$ cat src/rtl/cpu_pkg.sv
// Shared execute-stage definitions: sequencer op codes, ALU control codes
// and the sequencer state encoding.
package cpu_pkg;

   typedef enum logic [1:0] {
      OP_MUL = 2'd0,
      OP_SHL = 2'd1,
      OP_SHR = 2'd2,
      OP_SAR = 2'd3
   } op_t;

   localparam logic [3:0] ALU_ADD = 4'd0;
   localparam logic [3:0] ALU_SUB = 4'd1;
   localparam logic [3:0] ALU_XOR = 4'd2;
   localparam logic [3:0] ALU_AND = 4'd3;
   localparam logic [3:0] ALU_INC = 4'd4;
   localparam logic [3:0] ALU_DEC = 4'd5;
   localparam logic [3:0] ALU_SHL = 4'd6;
   localparam logic [3:0] ALU_SHR = 4'd7;
   localparam logic [3:0] ALU_SAR = 4'd8;

   typedef enum logic [2:0] {
      ST_IDLE  = 3'd0,
      ST_SHIFT = 3'd1,
      ST_MADD  = 3'd2,
      ST_MDBL  = 3'd3,
      ST_DONE  = 3'd4
   } seq_state_t;

endpackage

$ cat src/rtl/alu.sv
// 16-bit single-step ALU: one arithmetic, logic or one-position shift per cycle.
module alu
   import cpu_pkg::*;
(
   input  logic [15:0] a,
   input  logic [15:0] b,
   input  logic [3:0]  control,
   output logic [15:0] y,
   output logic        zero,
   output logic        sign
);

   always_comb begin
      y = 16'h0000;
      case (control)
         ALU_ADD: y = a + b;
         ALU_SUB: y = a - b;
         ALU_XOR: y = a ^ b;
         ALU_AND: y = a & b;
         ALU_INC: y = a + 16'd1;
         ALU_DEC: y = a - 16'd1;
         ALU_SHL: y = {a[14:0], 1'b0};
         ALU_SHR: y = {1'b0, a[15:1]};
         ALU_SAR: y = {a[15], a[15:1]};
         default: y = 16'h0000;
      endcase
   end

   assign zero = (y == 16'h0000);
   assign sign = y[15];

endmodule

$ cat src/rtl/alu_seq.sv
// Multi-cycle sequencer around the single-step ALU: shift-and-add multiply
// (low 16 bits) and 0-15 position shifts built from one-bit ALU shifts.
module alu_seq
   import cpu_pkg::*;
(
   input  logic        clk,
   input  logic        reset,
   input  logic        start,
   input  logic [1:0]  op,
   input  logic [15:0] a,
   input  logic [15:0] b,
   output logic        busy,
   output logic        done,
   output logic [15:0] y,
   output logic        zero,
   output logic        sign
);

   seq_state_t  st;
   op_t         opr;
   logic [15:0] acc;
   logic [15:0] m;
   logic [15:0] n;
   logic [3:0]  cnt;

   logic [15:0] alu_a;
   logic [15:0] alu_b;
   logic [3:0]  alu_ctl;
   logic [15:0] alu_y;
   logic        alu_zero;
   logic        alu_sign;
   logic        unused_alu_flags;

   // Operand/control mux; idle states park the ALU on ADD 0+0.
   always_comb begin
      alu_a   = 16'h0000;
      alu_b   = 16'h0000;
      alu_ctl = ALU_ADD;
      case (st)
         ST_SHIFT: begin
            alu_a = acc;
            case (opr)
               OP_SHL:  alu_ctl = ALU_SHL;
               OP_SHR:  alu_ctl = ALU_SHR;
               OP_SAR:  alu_ctl = ALU_SAR;
               default: alu_ctl = ALU_ADD;
            endcase
         end
         ST_MADD: begin
            alu_a = acc;
            alu_b = m;
         end
         ST_MDBL: begin
            alu_a   = m;
            alu_ctl = ALU_SHL;
         end
         default: ;
      endcase
   end

   alu u_alu (
      .a       (alu_a),
      .b       (alu_b),
      .control (alu_ctl),
      .y       (alu_y),
      .zero    (alu_zero),
      .sign    (alu_sign)
   );

   assign unused_alu_flags = alu_zero ^ alu_sign;

   // y is loaded only on the edge that enters DONE, with the final acc value.
   always_ff @(posedge clk or posedge reset) begin
      if (reset) begin
         st   <= ST_IDLE;
         opr  <= OP_MUL;
         acc  <= 16'h0000;
         m    <= 16'h0000;
         n    <= 16'h0000;
         cnt  <= 4'd0;
         y    <= 16'h0000;
         busy <= 1'b0;
         done <= 1'b0;
      end else begin
         done <= 1'b0;
         case (st)
            ST_IDLE: begin
               if (start) begin
                  opr  <= op_t'(op);
                  busy <= 1'b1;
                  if (op_t'(op) == OP_MUL) begin
                     acc <= 16'h0000;
                     m   <= a;
                     n   <= b;
                     if (b != 16'h0000) begin
                        st <= ST_MADD;
                     end else begin
                        st   <= ST_DONE;
                        y    <= 16'h0000;
                        done <= 1'b1;
                     end
                  end else begin
                     acc <= a;
                     cnt <= b[3:0];
                     if (b[3:0] != 4'd0) begin
                        st <= ST_SHIFT;
                     end else begin
                        st   <= ST_DONE;
                        y    <= a;
                        done <= 1'b1;
                     end
                  end
               end
            end
            ST_SHIFT: begin
               acc <= alu_y;
               cnt <= cnt - 4'd1;
               if (cnt == 4'd1) begin
                  st   <= ST_DONE;
                  y    <= alu_y;
                  done <= 1'b1;
               end
            end
            ST_MADD: begin
               if (n[0]) acc <= alu_y;
               st <= ST_MDBL;
            end
            ST_MDBL: begin
               m <= alu_y;
               n <= n >> 1;
               if (n[15:1] == 15'd0) begin
                  st   <= ST_DONE;
                  y    <= acc;
                  done <= 1'b1;
               end else begin
                  st <= ST_MADD;
               end
            end
            ST_DONE: begin
               st   <= ST_IDLE;
               busy <= 1'b0;
            end
            default: begin
               st   <= ST_IDLE;
               busy <= 1'b0;
            end
         endcase
      end
   end

   assign zero = (y == 16'h0000);
   assign sign = y[15];

endmodule

$ cat config.mk
export PLATFORM = ihp-sg13g2
export DESIGN_NAME = alu_seq
export DESIGN_NICKNAME = d
export VERILOG_FILES = /design/src/rtl/cpu_pkg.sv /design/src/rtl/alu.sv /design/src/rtl/alu_seq.sv
export SDC_FILE = /design/constraint.sdc
export NUM_CORES = 1
export LEC_CHECK = 0
export BUFFER_PORTS_ARGS = -buffer_cell sg13g2_buf_2
export CAP_MARGIN = 15
export CELL_PAD_IN_SITES_DETAIL_PLACEMENT = 0
export CELL_PAD_IN_SITES_GLOBAL_PLACEMENT = 1
export CORE_MARGIN = 25
export CORE_UTILIZATION = 47
export CTS_BUF_LIST = sg13g2_buf_16
export DETAILED_ROUTE_END_ITERATION = 12
export GPL_ROUTABILITY_DRIVEN = 0
export HOLD_SLACK_MARGIN = 0.05
export PLACE_DENSITY_LB_ADDON = 0.15
export SYNTH_ARGS = -nofsm -noshare
export SYNTH_HDL_FRONTEND = slang
export SYNTH_SLANG_ARGS = --single-unit
$ cat constraint.sdc
create_clock -name clk -period 2.66 [get_ports clk]
set_input_delay 0.133 -clock clk [delete_from_list [all_inputs] [get_ports clk]]
set_output_delay 0.133 -clock clk [all_outputs]
set_load 0.02 [all_outputs]
# ---- Word-level counts from Yosys, hierarchy flattened
# Index checks and enable logic that the tools add are counted.
# W data, S select, Z words.
dict set report totals {
  regBits 75
  out_inout_bits 20
  wordCells 101
}
dict set report classes {
  n_addsub 5
  n_eq_ne 23
  mux 41
  bitwise 3
  reduce_logical 20
}
# operator n
set op_table {}
lappend op_table {{$mux W16} 14}
lappend op_table {{$pmux W16 S9} 1}
lappend op_table {{$pmux W16 S2} 3}
lappend op_table {{$pmux W16 S3} 2}
lappend op_table {{$mux W3} 6}
lappend op_table {{$add A16 B1 Y16 const B} 1}
lappend op_table {{$add A16 B16 Y16} 1}
lappend op_table {{$and A16 B16 Y16} 1}
lappend op_table {{$eq A4 B3 Y1 const B} 4}
lappend op_table {{$logic_not A16 Y1} 1}
lappend op_table {{$pmux W4 S2} 2}
lappend op_table {{$reduce_bool A16 Y1} 1}
lappend op_table {{$sub A16 B1 Y16 const B} 1}
lappend op_table {{$sub A16 B16 Y16} 1}
lappend op_table {{$xor A16 B16 Y16} 1}
lappend op_table {{$logic_not A15 Y1} 1}
lappend op_table {{$ne A2 B2 Y1 const B} 6}
lappend op_table {{$pmux W3 S4} 1}
lappend op_table {{$pmux W4 S3} 1}
lappend op_table {{$reduce_and A3 Y1} 3}
lappend op_table {{$eq A4 B1 Y1 const B} 2}
lappend op_table {{$eq A4 B2 Y1 const B} 2}
lappend op_table {{$mux W4} 2}
lappend op_table {{$mux W1} 7}
lappend op_table {{other kinds (20)} 27}

# ---- Longest topological paths before layout
# Gate-level depths: netlist of run 1.
dict set report logic_depth {
  depth_word 7
  ltp_mapped 17
  mapped_depth_nobuf 14
}

# ---- Cells and area by module
# Synthesis of run 1 repeated with hierarchy kept, for this count alone.
dict set report hier_totals {
  cells_unflattened 861
  hier_area_um2 11831.9
}
# module instances cells_per_inst area_each_um2
set by_module_without_submodules {}
lappend by_module_without_submodules {alu_seq 1 441 7880.5}
lappend by_module_without_submodules {alu 1 420 3951.4}

# ---- Worst setup path after synthesis of run 1
# OpenSTA, ideal clock, no wires.
dict set report synth_path {
  path_kind {register to register}
  startpoint {reg st[0]}
  endpoint {reg y[15]}
  arrival_ps 2272
  setup_slack_ps 271
  path_stages_with_launch 17
  path_buffers 2
  period_less_slack_ps 2389
  path_cell_list {dfrbpq_1 > buf_8 > and2_1 > buf_1 > nand2_1 > a221oi_1 > or3_1 > nand4_1 > a221oi_1 > nor3_1 > a21oi_2 > nor4_1 > or4_1 > nor2_2 > mux2_1 > a221oi_1 > a21o_1}
}
dict set report synth_between {
  elab_chain_len 7
  elab_cells_between_ends 33
  classes_between {4 x add/sub; 16 x eq/ne; 6 x mux; 2 x bitwise; 5 x reduce/logical}
}
# element line_no
set synth_rtl {}
lappend synth_rtl {{start: declaration} alu_seq.sv:19} ;# seq_state_t st;
lappend synth_rtl {{start signal: assignment} alu_seq.sv:75} ;# st <= ST_IDLE;
lappend synth_rtl {{start signal: assignment} alu_seq.sv:96} ;# st <= ST_MADD;
lappend synth_rtl {{start signal: assignment} alu_seq.sv:98} ;# st <= ST_DONE;
lappend synth_rtl {{$eq A3 B2 Y1 or $eq A3 B1 Y1 (tied branches)} {alu_seq.sv:39, alu_seq.sv:86}}
lappend synth_rtl {{$reduce_or A2 Y1 (no source line)} -}
lappend synth_rtl {{$pmux W16 S2} alu_seq.sv:39} ;# case (st)
lappend synth_rtl {{$sub A16 B1 Y16 (tied with other cells)} alu.sv:21} ;# ALU_DEC: y = a - 16'd1;
lappend synth_rtl {{$pmux W16 S9} alu.sv:15} ;# case (control)
lappend synth_rtl {{$mux W16} alu_seq.sv:118} ;# if (cnt == 4'd1) begin
lappend synth_rtl {{$pmux W16 S3} alu_seq.sv:86} ;# case (st)
lappend synth_rtl {{end signal: assignment} alu_seq.sv:120} ;# y <= alu_y;
lappend synth_rtl {{end: declaration} alu_seq.sv:14} ;# output logic [15:0] y,
# Several ways; a longest one is shown, not always the timed one. The select of a mux whose other input is x is not followed.
# A chain may end at the register's enable or synchronous reset.

# ---- Worst setup path in the final report of run 1
# Same ends and word-level chain as after synthesis.

==> metrics.md, run 1 <==
| Metric | Value |
|---|---|
| Outcome | `finished, violations left` |
| Failing checks | `max-fanout violations` |
| Hold/Removal Path Class | `input port to flop` |
| First-pass GRT wire length | `about 36000 µm` |
| Crit end category | `flop` |
| WP data arrival | `~2.7 ns` |
| Inserted Diodes | `0` |
| Core ar. | `20100 µm²` |
| Most frequent cell after synthesis | `o21ai_1` |
| Syn Nets | `759` |
| Routed len/inst | `27.8 µm` |
| Mapped Area | `9820 µm²` |
| Skew-Pair Late Insertion Delay | `0.21 ns` |
| IO Count | `57` |
| H-tree depth | `4` |
| Number of fillers in the final layout | `1135` |
| Yosys top cell area share | `37.4%` |
| DR pass1 iterations | `4` |
| Die width | `195 µm` |
| WL final | `23500 µm` |
| DRC viols | `0` |
| Die area | `37800 µm²` |
| Setup crit start kind | `flop` |
| Vias in the first global route | `between 5000 and 6000` |
| Area growth from synthesis to final layout | `17.2%` |
| Pin count of the biggest net entering global routing | `17` |
| Maximum clock insertion buffer count | `2` |
| Share of the yosys chip area belonging to registers | `37.4%` |
| # Taps | `0` |
| Final cycle utilization of the critical path | `between 90% and 100%` |
| Worst hold slack | `approximately 0.12 ns` |
| RSZ-0062 raised after global routing | `yes` |
| Dominant cells by area after synthesis | `dfrbpq_1, o21ai_1, a21oi_1, nand2_1, nor2_1` |
| Max VDD drop | `0.0145 V` |
| Max_slew headroom | `74.9%` |
| Antenna violations before repair | `0` |
| Synth area leader | `dfrbpq_1` |
| Distinct cells, synth | `35` |
| Ratio of cells with drive above 1 in the final layout | `12.4%` |
| Syn Inst Count | `722` |
| Slew Limit Fails | `0` |
| Crit Path Class | `flop to flop` |
| # rows | `37` |
| 1st-iter DRT viols | `approximately 360` |
| R2R setup slack | `about 0.10 ns` |
| Post-synth top flop | `dfrbpq_1` |
| Clock Skews | `roughly 0.0056 ns` |
| Via count | `around 5600` |
| Critical Path RT | `2.76 ns` |
| Maximum clock rate | `just under 400 MHz` |
| Root Buffer | `buf_16` |
| GR Util All Layers | `approximately 8.1%` |
| Final hold violations | `0` |
| Post-layout min period | `2.56 ns` |
| CTS tree | `built` |
| P_leak | `around 600 nW` |
| Worst Tran Pin Value | `0.630 ns` |
| GR Overflow Total | `0` |
| Total CTS buffers | `17` |
| Setup-failing EPs final | `0` |
| Synth warn | `1` |
| Commonest cells in the netlist | `o21ai_1, a21oi_1, dfrbpq_1, nand2_1, nor2_1` |
| Reg clk slew, reported paths | `0.03 ns` |
| Post-synthesis register bit count | `75` |
| Pwr Total | `between 7 and 8 mW` |
| Port bufs | `56` |
| Crit path max fanout | `6` |
| Clock sink total | `75` |
| Max Cap Viol | `0` |
| Die height | `195 µm` |
| Starting Density | `48.7%` |
| Power per cell area | `613 nW/µm²` |
| Avg Synthesized Cell Area | `13.6 µm²` |
| Post-DP HPWL | `18400 µm` |
| Post-DRT Antenna Nets | `0` |
| Max-fanout violation count | `1` |
| # nets final | `880` |
| Post-DR vias/cell | `approximately 6.6` |
## final timing paths
kind                        from      to  depth (start not counted)
setup / recovery           st[0]   y[15]                         14
hold / removal             b[15]   n[15]                          3
setup reg to reg           st[0]   y[15]                         14
hold reg to reg             busy    busy                          2
max in group asynchronous  reset  cnt[3]                          5
min in group asynchronous  reset    done                          3
## worst max-delay path, cell delays in order (launching register included)
cell	delay, ns
dfrbpq_2	0.23
xor2_1	0.16
nand2_2	0.08
a221oi_1	0.21
or3_1	0.14
nand4_1	0.20
a221oi_1	0.27
nor3_2	0.10
a21oi_2	0.12
nor4_1	0.08
or4_1	0.24
nor2_2	0.10
mux2_1	0.18
a221oi_1	0.19
a21o_1	0.15
## sequential cells by signal, summed over array words and instances (netlist names)
name / flops
y: 16
st: 3
opr: 2
n: 16
acc: 16
m: 16
busy: 1
cnt: 4
done: 1
## where the power goes
group	switching (mW)	internal, mW	total [mW]
registers	0.363	2.32	2.69
logic	1.78	1.27	3.05
clock network	0.392	0.926	1.32
## layer usage
metal	track usage (%)	vias to the layer above	wire length [µm]	part of all wire, %
Metal5	0	-	0	0
Metal3	13.3	167	10800	46
Metal2	19.4	2571	11600	49
Metal4	0.435	0	1140	4.9
Metal1	-	2840	-	-
## layout make-up
class | count | area, µm² | area share (%)
Clock buffer | 17 | 771 | 6.70
Clock inverter | 5 | 27.2 | 0.237
Multi-Input combinational cell | 559 | 5540 | 48.2
Inverter | 27 | 147 | 1.28
Timing Repair Buffer | 163 | 1330 | 11.6
Sequential cell | 75 | 3680 | 32.0
## cells by family after synthesis
logic type	count (synthesis)	share of synthesized area, %
AND/OR/NAND/NOR	276	24.6
AO/OA/AOI/OAI	241	24.8
XOR/XNOR	30	4.44
flip-flops	75	37.4
buffers and inverters	88	6.51
multiplexers	12	2.22
## stage by stage
stage / area (µm²) / setup slack (ns) / setup TNS (ns) / cells / utilization (%)
after floorplan: 9820 / 0.271 / 0 / 722 / -
after global placement: 10500 / 0.0431 / 0 / 810 / 52.3
after detailed placement: 10500 / -0.0163 / -0.0265 / 811 / 52.3
after CTS: 11300 / 0.0242 / 0 / 834 / 56.3
after global routing: 11500 / -0.0900 / -0.303 / 846 / 57.1
final: 11500 / 0.105 / 0 / 846 / 57.1
## layout by cell type, fill, tap and decap left out, types with 10 or more instances in the layout
| master | n |
|---|---|
| a21oi_1 | 78 |
| a21o_1 | 18 |
| a22oi_1 | 31 |
| inv_1 | 32 |
| buf_16 | 17 |
| nand2b_1 | 10 |
| nor4_1 | 18 |
| buf_2 | 65 |
| nor2b_1 | 43 |
| dfrbpq_1 | 70 |
| nand2_1 | 59 |
| xnor2_1 | 24 |
| o21ai_1 | 90 |
| nand3_1 | 15 |
| nor3_1 | 14 |
| nor2_1 | 55 |
| a221oi_1 | 21 |
| buf_1 | 96 |
| and2_1 | 22 |
| mux2_1 | 12 |
## timing repair
item                                   CTS  global route
setup buffers                            1            12
resized for setup                        0            17
endpoints found under the hold margin    0             0
setup endpoints to repair                2            11
pin swaps                                1            14
hold buffers                             0             0
(Power assumes the default switching activity.)
==> run 2, diff against run 1 <==
- CELL_PAD_IN_SITES_DETAIL_PLACEMENT: 0 -> 1
- CELL_PAD_IN_SITES_GLOBAL_PLACEMENT: 1 -> 2
- CORE_UTILIZATION: 47 -> 38
==> metrics.md, run 2 (same netlist as run 1, synthesis figures left out) <==
| Metric | Value |
|---|---|
| DR pass1 iterations | `4 (unchanged)` |
| Area growth from synthesis to final layout | `18.9%` |
| Vias in the first global route | `5802 (+6.2%)` |
| DRC viols | `0 (unchanged)` |
| Crit path from | `st[2]` |
| IO Count | `57 (unchanged)` |
| Post-DRT Antenna Nets | `0 (unchanged)` |
| Clock Skews | `0.0140 ns (+0.00832 ns)` |
| Pint | `4.54 mW (+0.43%)` |
| Root Buffer | `buf_16` |
| CTS tree | `built` |
| Cts hold-fix bufs | `0 (unchanged)` |
| Commonest non-fill, non-tap cell in the layout | `buf_1` |
| Final WS setup | `0.0751 ns (-0.0298 ns)` |
| Reg2reg path depth | `18 (+4)` |
| Dpl cells | `811 (unchanged)` |
| CP bufs+invs | `5 (+5)` |
| P_leak | `838 nW (+39%)` |
| Outcome | `finished, violations left` |
| Crit end category | `flop` |
| Max Cap Viol | `0 (unchanged)` |
| Most frequent cells in the layout | `buf_1, o21ai_1, a21oi_1, dfrbpq_1, buf_2` |
| Final hold violations | `0 (unchanged)` |
| Post-layout min period | `2.58 ns (+0.0298 ns)` |
| Min-delay src | `b[15]` |
| WP data arrival | `2.69 ns (+0.04 ns)` |
| Port bufs | `56 (unchanged)` |
| Fin area | `11700 µm² (+1.4%)` |
| Via count | `5678 (+1.8%)` |
| Die height | `211 µm (+8.3%)` |
| Reg power frac | `37.1% (-1.0 points)` |
| Post-DR vias/cell | `6.59 (about the same)` |
| Multi-input gate area | `5600 µm² (+0.98%)` |
| Die area | `44400 µm² (+17%)` |
| Reg clk slew, reported paths | `0.02 ns (about the same)` |
| Maximum clock insertion buffer count | `2 (unchanged)` |
| Power per cell area | `618 nW/µm² (+0.87%)` |
| Max VDD drop | `0.0105 V (-28%)` |
| Critical Path RT | `2.77 ns (about the same)` |
| Critical Path Most Common Cell | `buf_1` |
| Ratio of cells with drive above 1 in the final layout | `13.4% (+0.95 points)` |
| Crit path max fanout | `6 (unchanged)` |
| Clk pwr share | `18.3% (-0.4 points)` |
| GR Overflow Total | `0 (unchanged)` |
| Die width | `211 µm (+8.3%)` |
| H-tree depth | `4 (unchanged)` |
| Crit Path Class | `flop to flop` |
| Maximum clock rate | `387 MHz (-1.2%)` |
| Starting Density | `38.7% (-10 points)` |
| # Taps | `0 (unchanged)` |
| Inserted Diodes | `0 (unchanged)` |
| Hold/Removal Path Class | `input port to flop` |
| Non-filler cells in the finished layout | `861 (+1.8%)` |
| Setup-failing EPs final | `0 (unchanged)` |
| Skew-Pair Late Insertion Delay | `0.22 ns (about the same)` |
| Delay-heaviest family, CP | `simple AND/OR/NAND/NOR gates` |
| Max-fanout violation count | `1 (unchanged)` |
| Crit path to | `y[9]` |
| Routed len/inst | `31.4 µm (+13%)` |
| Pin count of the biggest net entering global routing | `17 (unchanged)` |
| Setup crit start kind | `flop` |
| # nets final | `895 (+1.7%)` |
| WL final | `27100 µm (+15%)` |
| Worst R2R End | `y[9]` |
| 1st-iter DRT viols | `259 (-27%)` |
| FF/Latch Area | `3680 µm² (about the same)` |
| Slew Limit Fails | `0 (unchanged)` |
| Worst Tran Pin Value | `0.415 ns (-0.215 ns)` |
| GR Util All Layers | `7.92% (-0.18 points)` |
| Switching Fraction | `37.1% (+1.2 points)` |
| First-pass GRT wire length | `40500 µm (+12%)` |
| Logic pwr share | `44.5% (+1.3 points)` |
| Antenna violations before repair | `0 (unchanged)` |
| Levels on crit path | `18 (+4)` |
| Total CTS buffers | `17 (unchanged)` |
| Placed Area | `10500 µm² (-0.12%)` |
| DP Worst Slack | `-0.0123 ns (+0.00400 ns)` |
| Final cycle utilization of the critical path | `97.2% (+1.1 points)` |
| Core ar. | `25400 µm² (+26%)` |
| Number of fillers in the final layout | `1834 (+62%)` |
| Clock sink total | `75 (unchanged)` |
| Crit path cell chain | `nand2b_2, nor2_2, nand3_1, or3_1, nand4_1, a221oi_1, buf_1, buf_1, buf_1, buf_1, or3_1, buf_1, o21ai_1, xnor2_1, nor2_1, a221oi_1, o21ai_1, mux2_1` |
| Max_slew headroom | `83.5% (+8.6 points)` |
| Worst hold slack | `0.112 ns (-0.00542 ns)` |
| Failing checks | `max-fanout violations` |
| # rows | `42 (+14%)` |
| Switch Pwr | `2.68 mW (+5.7%)` |
| Critical R2R Launch | `st[2]` |
| R2R setup slack | `0.08 ns (-0.03 ns)` |
| Critical Path Max Stage Delay | `0.22 ns (-0.05 ns)` |
| RSZ-0062 raised after global routing | `yes` |
| Post-DP HPWL | `21300 µm (+15%)` |
| Slowest CP cell | `dfrbpq_1` |
## run 2: changes by cell type in the layout (fill, tap and decap cells not counted), moves of 2 or more
cell and delta:
buf_1 +13, buf_2 +2, nor3_1 -2, nor3_2 +2, nor4_1 -2, nor4_2 +2
## run 2: power groups by stage
stage | Combinational (mW) | Sequential [mW] | Clock [mW]
after floorplan | 2.13 | 2.59 | 0
after CTS | 3.05 | 2.67 | 1.35
final | 3.21 | 2.68 | 1.32
after detailed placement | 3.04 | 2.68 | 0
after global routing | 3.54 | 2.73 | 1.39
after global placement | 2.93 | 2.67 | 0
## run 2: how the worst min path moves through the flow
stage	endpoint	slack, ns	depth (start not counted)
after floorplan	m[0]	0.24	2
after global placement	n[0]	0.28	2
after detailed placement	busy	0.29	2
after CTS	n[15]	0.08	3
after global routing	m[9]	0.08	3
final	n[15]	0.11	3
## run 2: per-stage QoR
stage	total power [mW]	utilization, %	TNS (ns)
global placement	5.60	41.5	0
CTS	7.07	44.7	0
floorplan	4.72	-	0
global route	7.66	46.0	-0.0975
finish	7.22	46.0	0
detailed placement	5.71	41.5	-0.0171
## run 2: metal layers
layer	track usage [%]	vias to the layer above	wire, µm
Metal1	-	2873	-
Metal2	19.8	2687	14300
Metal3	12.6	118	12000
Metal4	0.0393	0	811
Metal5	0	-	0
## run 2: what timing repair did
action,CTS,global route
gates resized for setup,0,28
gates cloned,0,0
endpoints found under the setup margin,2,8
hold endpoints to repair,0,0
pin swaps,1,27
setup buffers,1,27
## run 2: cell type report
type | count | share of cell area (%)
inverters | 27 | 1.26
flip-flops and latches | 75 | 31.5
clock inverters | 5 | 0.233
repair buffers | 178 | 12.4
multi-input cells | 559 | 48.0
clock buffers | 17 | 6.61
## run 2: tightest hold or removal path: stages
cell,delay [ns]
buf_2,0.06
nand2_1,0.04
a21oi_1,0.05
==> run 3, diff against run 2 <==
- ABC_AREA: not set -> 1
- CORE_UTILIZATION: 38 -> 37
==> metrics.md, run 3 <==
| Metric | Value |
|---|---|
| FF/Latch Area | `3680 µm² (about the same)` |
| Die height | `208 µm (-1.5%)` |
| IO Count | `57 (unchanged)` |
| Setup crit start kind | `flop` |
| Core ar. | `24300 µm² (-4.1%)` |
| DRC viols | `0 (unchanged)` |
| Crit Path Class | `flop to flop` |
| # Taps | `0 (unchanged)` |
| Dominant cells by area after synthesis | `dfrbpq_1, nand2_1, o21ai_1, inv_1, a21oi_1` |
| Clock sink total | `75 (unchanged)` |
| Commonest non-fill, non-tap cell in the layout | `nand2_1` |
| Die area | `43100 µm² (-2.9%)` |
| GR Overflow Total | `0 (unchanged)` |
| WP data arrival | `2.63 ns (-0.06 ns)` |
| Placed Area | `9910 µm² (-5.8%)` |
| Metal4 WL | `632 µm (-22%)` |
| Avg Synthesized Cell Area | `12.8 µm² (-6.2%)` |
| Max Cap Viol | `0 (unchanged)` |
| Syn Inst Count | `721 (-0.14%)` |
| Critical Path RT | `2.76 ns (about the same)` |
| Slowest CP cell | `dfrbpq_2` |
| Critical Path Max Stage Delay | `0.20 ns (-0.02 ns)` |
| Hold/Removal Path Class | `input port to flop` |
| Post-synthesis register bit count | `75 (unchanged)` |
| Most frequent cells in the layout | `nand2_1, o21ai_1, inv_1, buf_1, dfrbpq_1` |
| # nets final | `893 (-0.22%)` |
| Failing checks | `max-fanout violations` |
| Maximum clock insertion buffer count | `2 (unchanged)` |
| Crit end category | `flop` |
| Post-layout min period | `2.53 ns (-0.0535 ns)` |
| Distinct cells, synth | `33 (-5.7%)` |
| Crit path max fanout | `5 (-1)` |
| Mux share of post-synthesis cell area | `0.197% (-2.0 points)` |
| Compound-Gate Fraction of Synth Area | `20.5% (-4.3 points)` |
| Slew Limit Fails | `0 (unchanged)` |
| Port bufs | `56 (unchanged)` |
| Share of the yosys chip area belonging to registers | `39.9% (+2.5 points)` |
| # rows | `41 (-2.4%)` |
| CTS tree | `built` |
| Die width | `208 µm (-1.5%)` |
| Final cycle utilization of the critical path | `95.2% (-2.0 points)` |
| Post-DRT Antenna Nets | `0 (unchanged)` |
| Main combinational cell family by area after synthesis | `simple AND/OR/NAND/NOR gates` |
| GR Util All Layers | `8.28% (+0.36 points)` |
| Max_slew headroom | `82.4% (-1.0 points)` |
| WL final | `26200 µm (-3.2%)` |
| Routed Metal3 length | `11400 µm (-4.4%)` |
| Post-DP HPWL | `20500 µm (-3.6%)` |
| Final hold violations | `0 (unchanged)` |
| CP bufs+invs | `1 (-4)` |
| Ratio of cells with drive above 1 in the final layout | `13.7% (+0.38 points)` |
| Worst Tran Pin Value | `0.441 ns (+0.0263 ns)` |
| DR pass1 iterations | `4 (unchanged)` |
| Vias in the first global route | `5663 (-2.4%)` |
| Simple-Gate Fraction of Synth Area | `27.6% (+3.1 points)` |
| Commonest cells in the netlist | `nand2_1, o21ai_1, inv_1, dfrbpq_1` |
| RSZ-0062 raised after global routing | `yes` |
| 1st-iter DRT viols | `319 (+23%)` |
| Synth area leader | `dfrbpq_1` |
| Maximum clock rate | `395 MHz (+2.1%)` |
| Skew-Pair Late Insertion Delay | `0.22 ns (about the same)` |
| Mapped Area | `9200 µm² (-6.3%)` |
| Area growth from synthesis to final layout | `19.1%` |
| Starting Density | `37.8% (-0.87 points)` |
| Post-DR vias/cell | `6.34 (-3.9%)` |
| Yosys top cell area share | `39.9% (+2.5 points)` |
| Syn Nets | `758 (-0.13%)` |
| Multi-input gate area | `4730 µm² (-15%)` |
| Root Buffer | `buf_16` |
| WL Metal2 | `14100 µm (-1.2%)` |
| Reg clk slew, reported paths | `0.02 ns (about the same)` |
| H-tree depth | `4 (unchanged)` |
| First-pass GRT wire length | `39800 µm (-1.8%)` |
| Clock Skews | `0.00412 ns (-0.00983 ns)` |
| XOR/XNOR Fraction of Synth Area | `2.68% (-1.8 points)` |
| Synth warn | `1 (unchanged)` |
| Inserted Diodes | `0 (unchanged)` |
| Routed len/inst | `30.5 µm (-3.0%)` |
| Critical Path Most Common Cell | `nand2_2` |
| Post-synth top flop | `dfrbpq_1` |
| Delay-heaviest family, CP | `simple AND/OR/NAND/NOR gates` |
| Total CTS buffers | `17 (unchanged)` |
| Antenna violations before repair | `0 (unchanged)` |
| Max-fanout violation count | `1 (unchanged)` |
| Fin area | `11000 µm² (-6.1%)` |
| Most frequent cell after synthesis | `nand2_1` |
| Pin count of the biggest net entering global routing | `17 (unchanged)` |
| Setup-failing EPs final | `0 (unchanged)` |
| Via count | `5443 (-4.1%)` |
| Number of fillers in the final layout | `1831 (-0.16%)` |
| Outcome | `finished, violations left` |
## run 3: cell families after synthesis
kind of cell           after synthesis
AO/OA/AOI/OAI                      190
XOR/XNOR                            17
buffers and inverters              130
flip-flops                          75
multiplexers                         1
AND/OR/NAND/NOR                    308
## run 3: metrics by stage
step	instances	hold WS (ns)	setup slack, ns	util (%)	setup TNS (ns)
2_1_floorplan	721	0.232	0.387	-	0
3_3_place_gp	811	0.290	0.134	40.7	0
3_5_place_dp	811	0.296	0.000692	40.7	0
4_1_cts	835	0.0827	0.0131	44.1	0
5_1_grt	859	0.102	-0.0891	45.0	-0.309
6_report	859	0.103	0.129	45.0	0
## run 3: layout make-up
| cell class | instances | share of cell area, % |
|---|---|---|
| clock buffers | 17 | 7.04 |
| inverters | 96 | 4.92 |
| multi-input cells | 516 | 43.2 |
| clock inverters | 5 | 0.248 |
| flip-flops and latches | 75 | 33.6 |
| repair buffers | 150 | 11.0 |
## run 3: per-layer routing
| layer | up-vias | share of wire, % | track usage (%) |
|---|---|---|---|
| Metal5 | - | 0 | 0 |
| Metal2 | 2623 | 54 | 20.9 |
| Metal4 | 0 | 2.4 | 0.0828 |
| Metal3 | 89 | 44 | 13.0 |
| Metal1 | 2731 | - | - |
## run 3: worst paths after layout
kind,from,slack [ns],cells past startpoint,endpoint
worst max-delay path,st[1],0.13,28,acc[15]
worst min-delay path,op[1],0.10,3,opr[1]
worst max register to register,st[1],0.13,28,acc[15]
worst min register to register,n[1],0.30,2,n[1]
max in group asynchronous,reset,1.71,5,n[10]
min in group asynchronous,reset,0.39,3,st[0]
## run 3: what timing repair did
action                                  CTS  global route
endpoints found under the setup margin    1             9
resized for setup                         0            17
gates cloned                              0             0
hold buffers                              0             0
pin swaps                                 1            12
setup buffers                             2            24
## run 3: worst min-delay path, stage by stage
cell	delay [ns]
buf_2	0.06
nor2_1	0.03
a21oi_1	0.04
Power of run 3 is left out: the tool's default activity adds up to more than one toggle a clock period on the data nets, which glitch-free logic cannot reach.
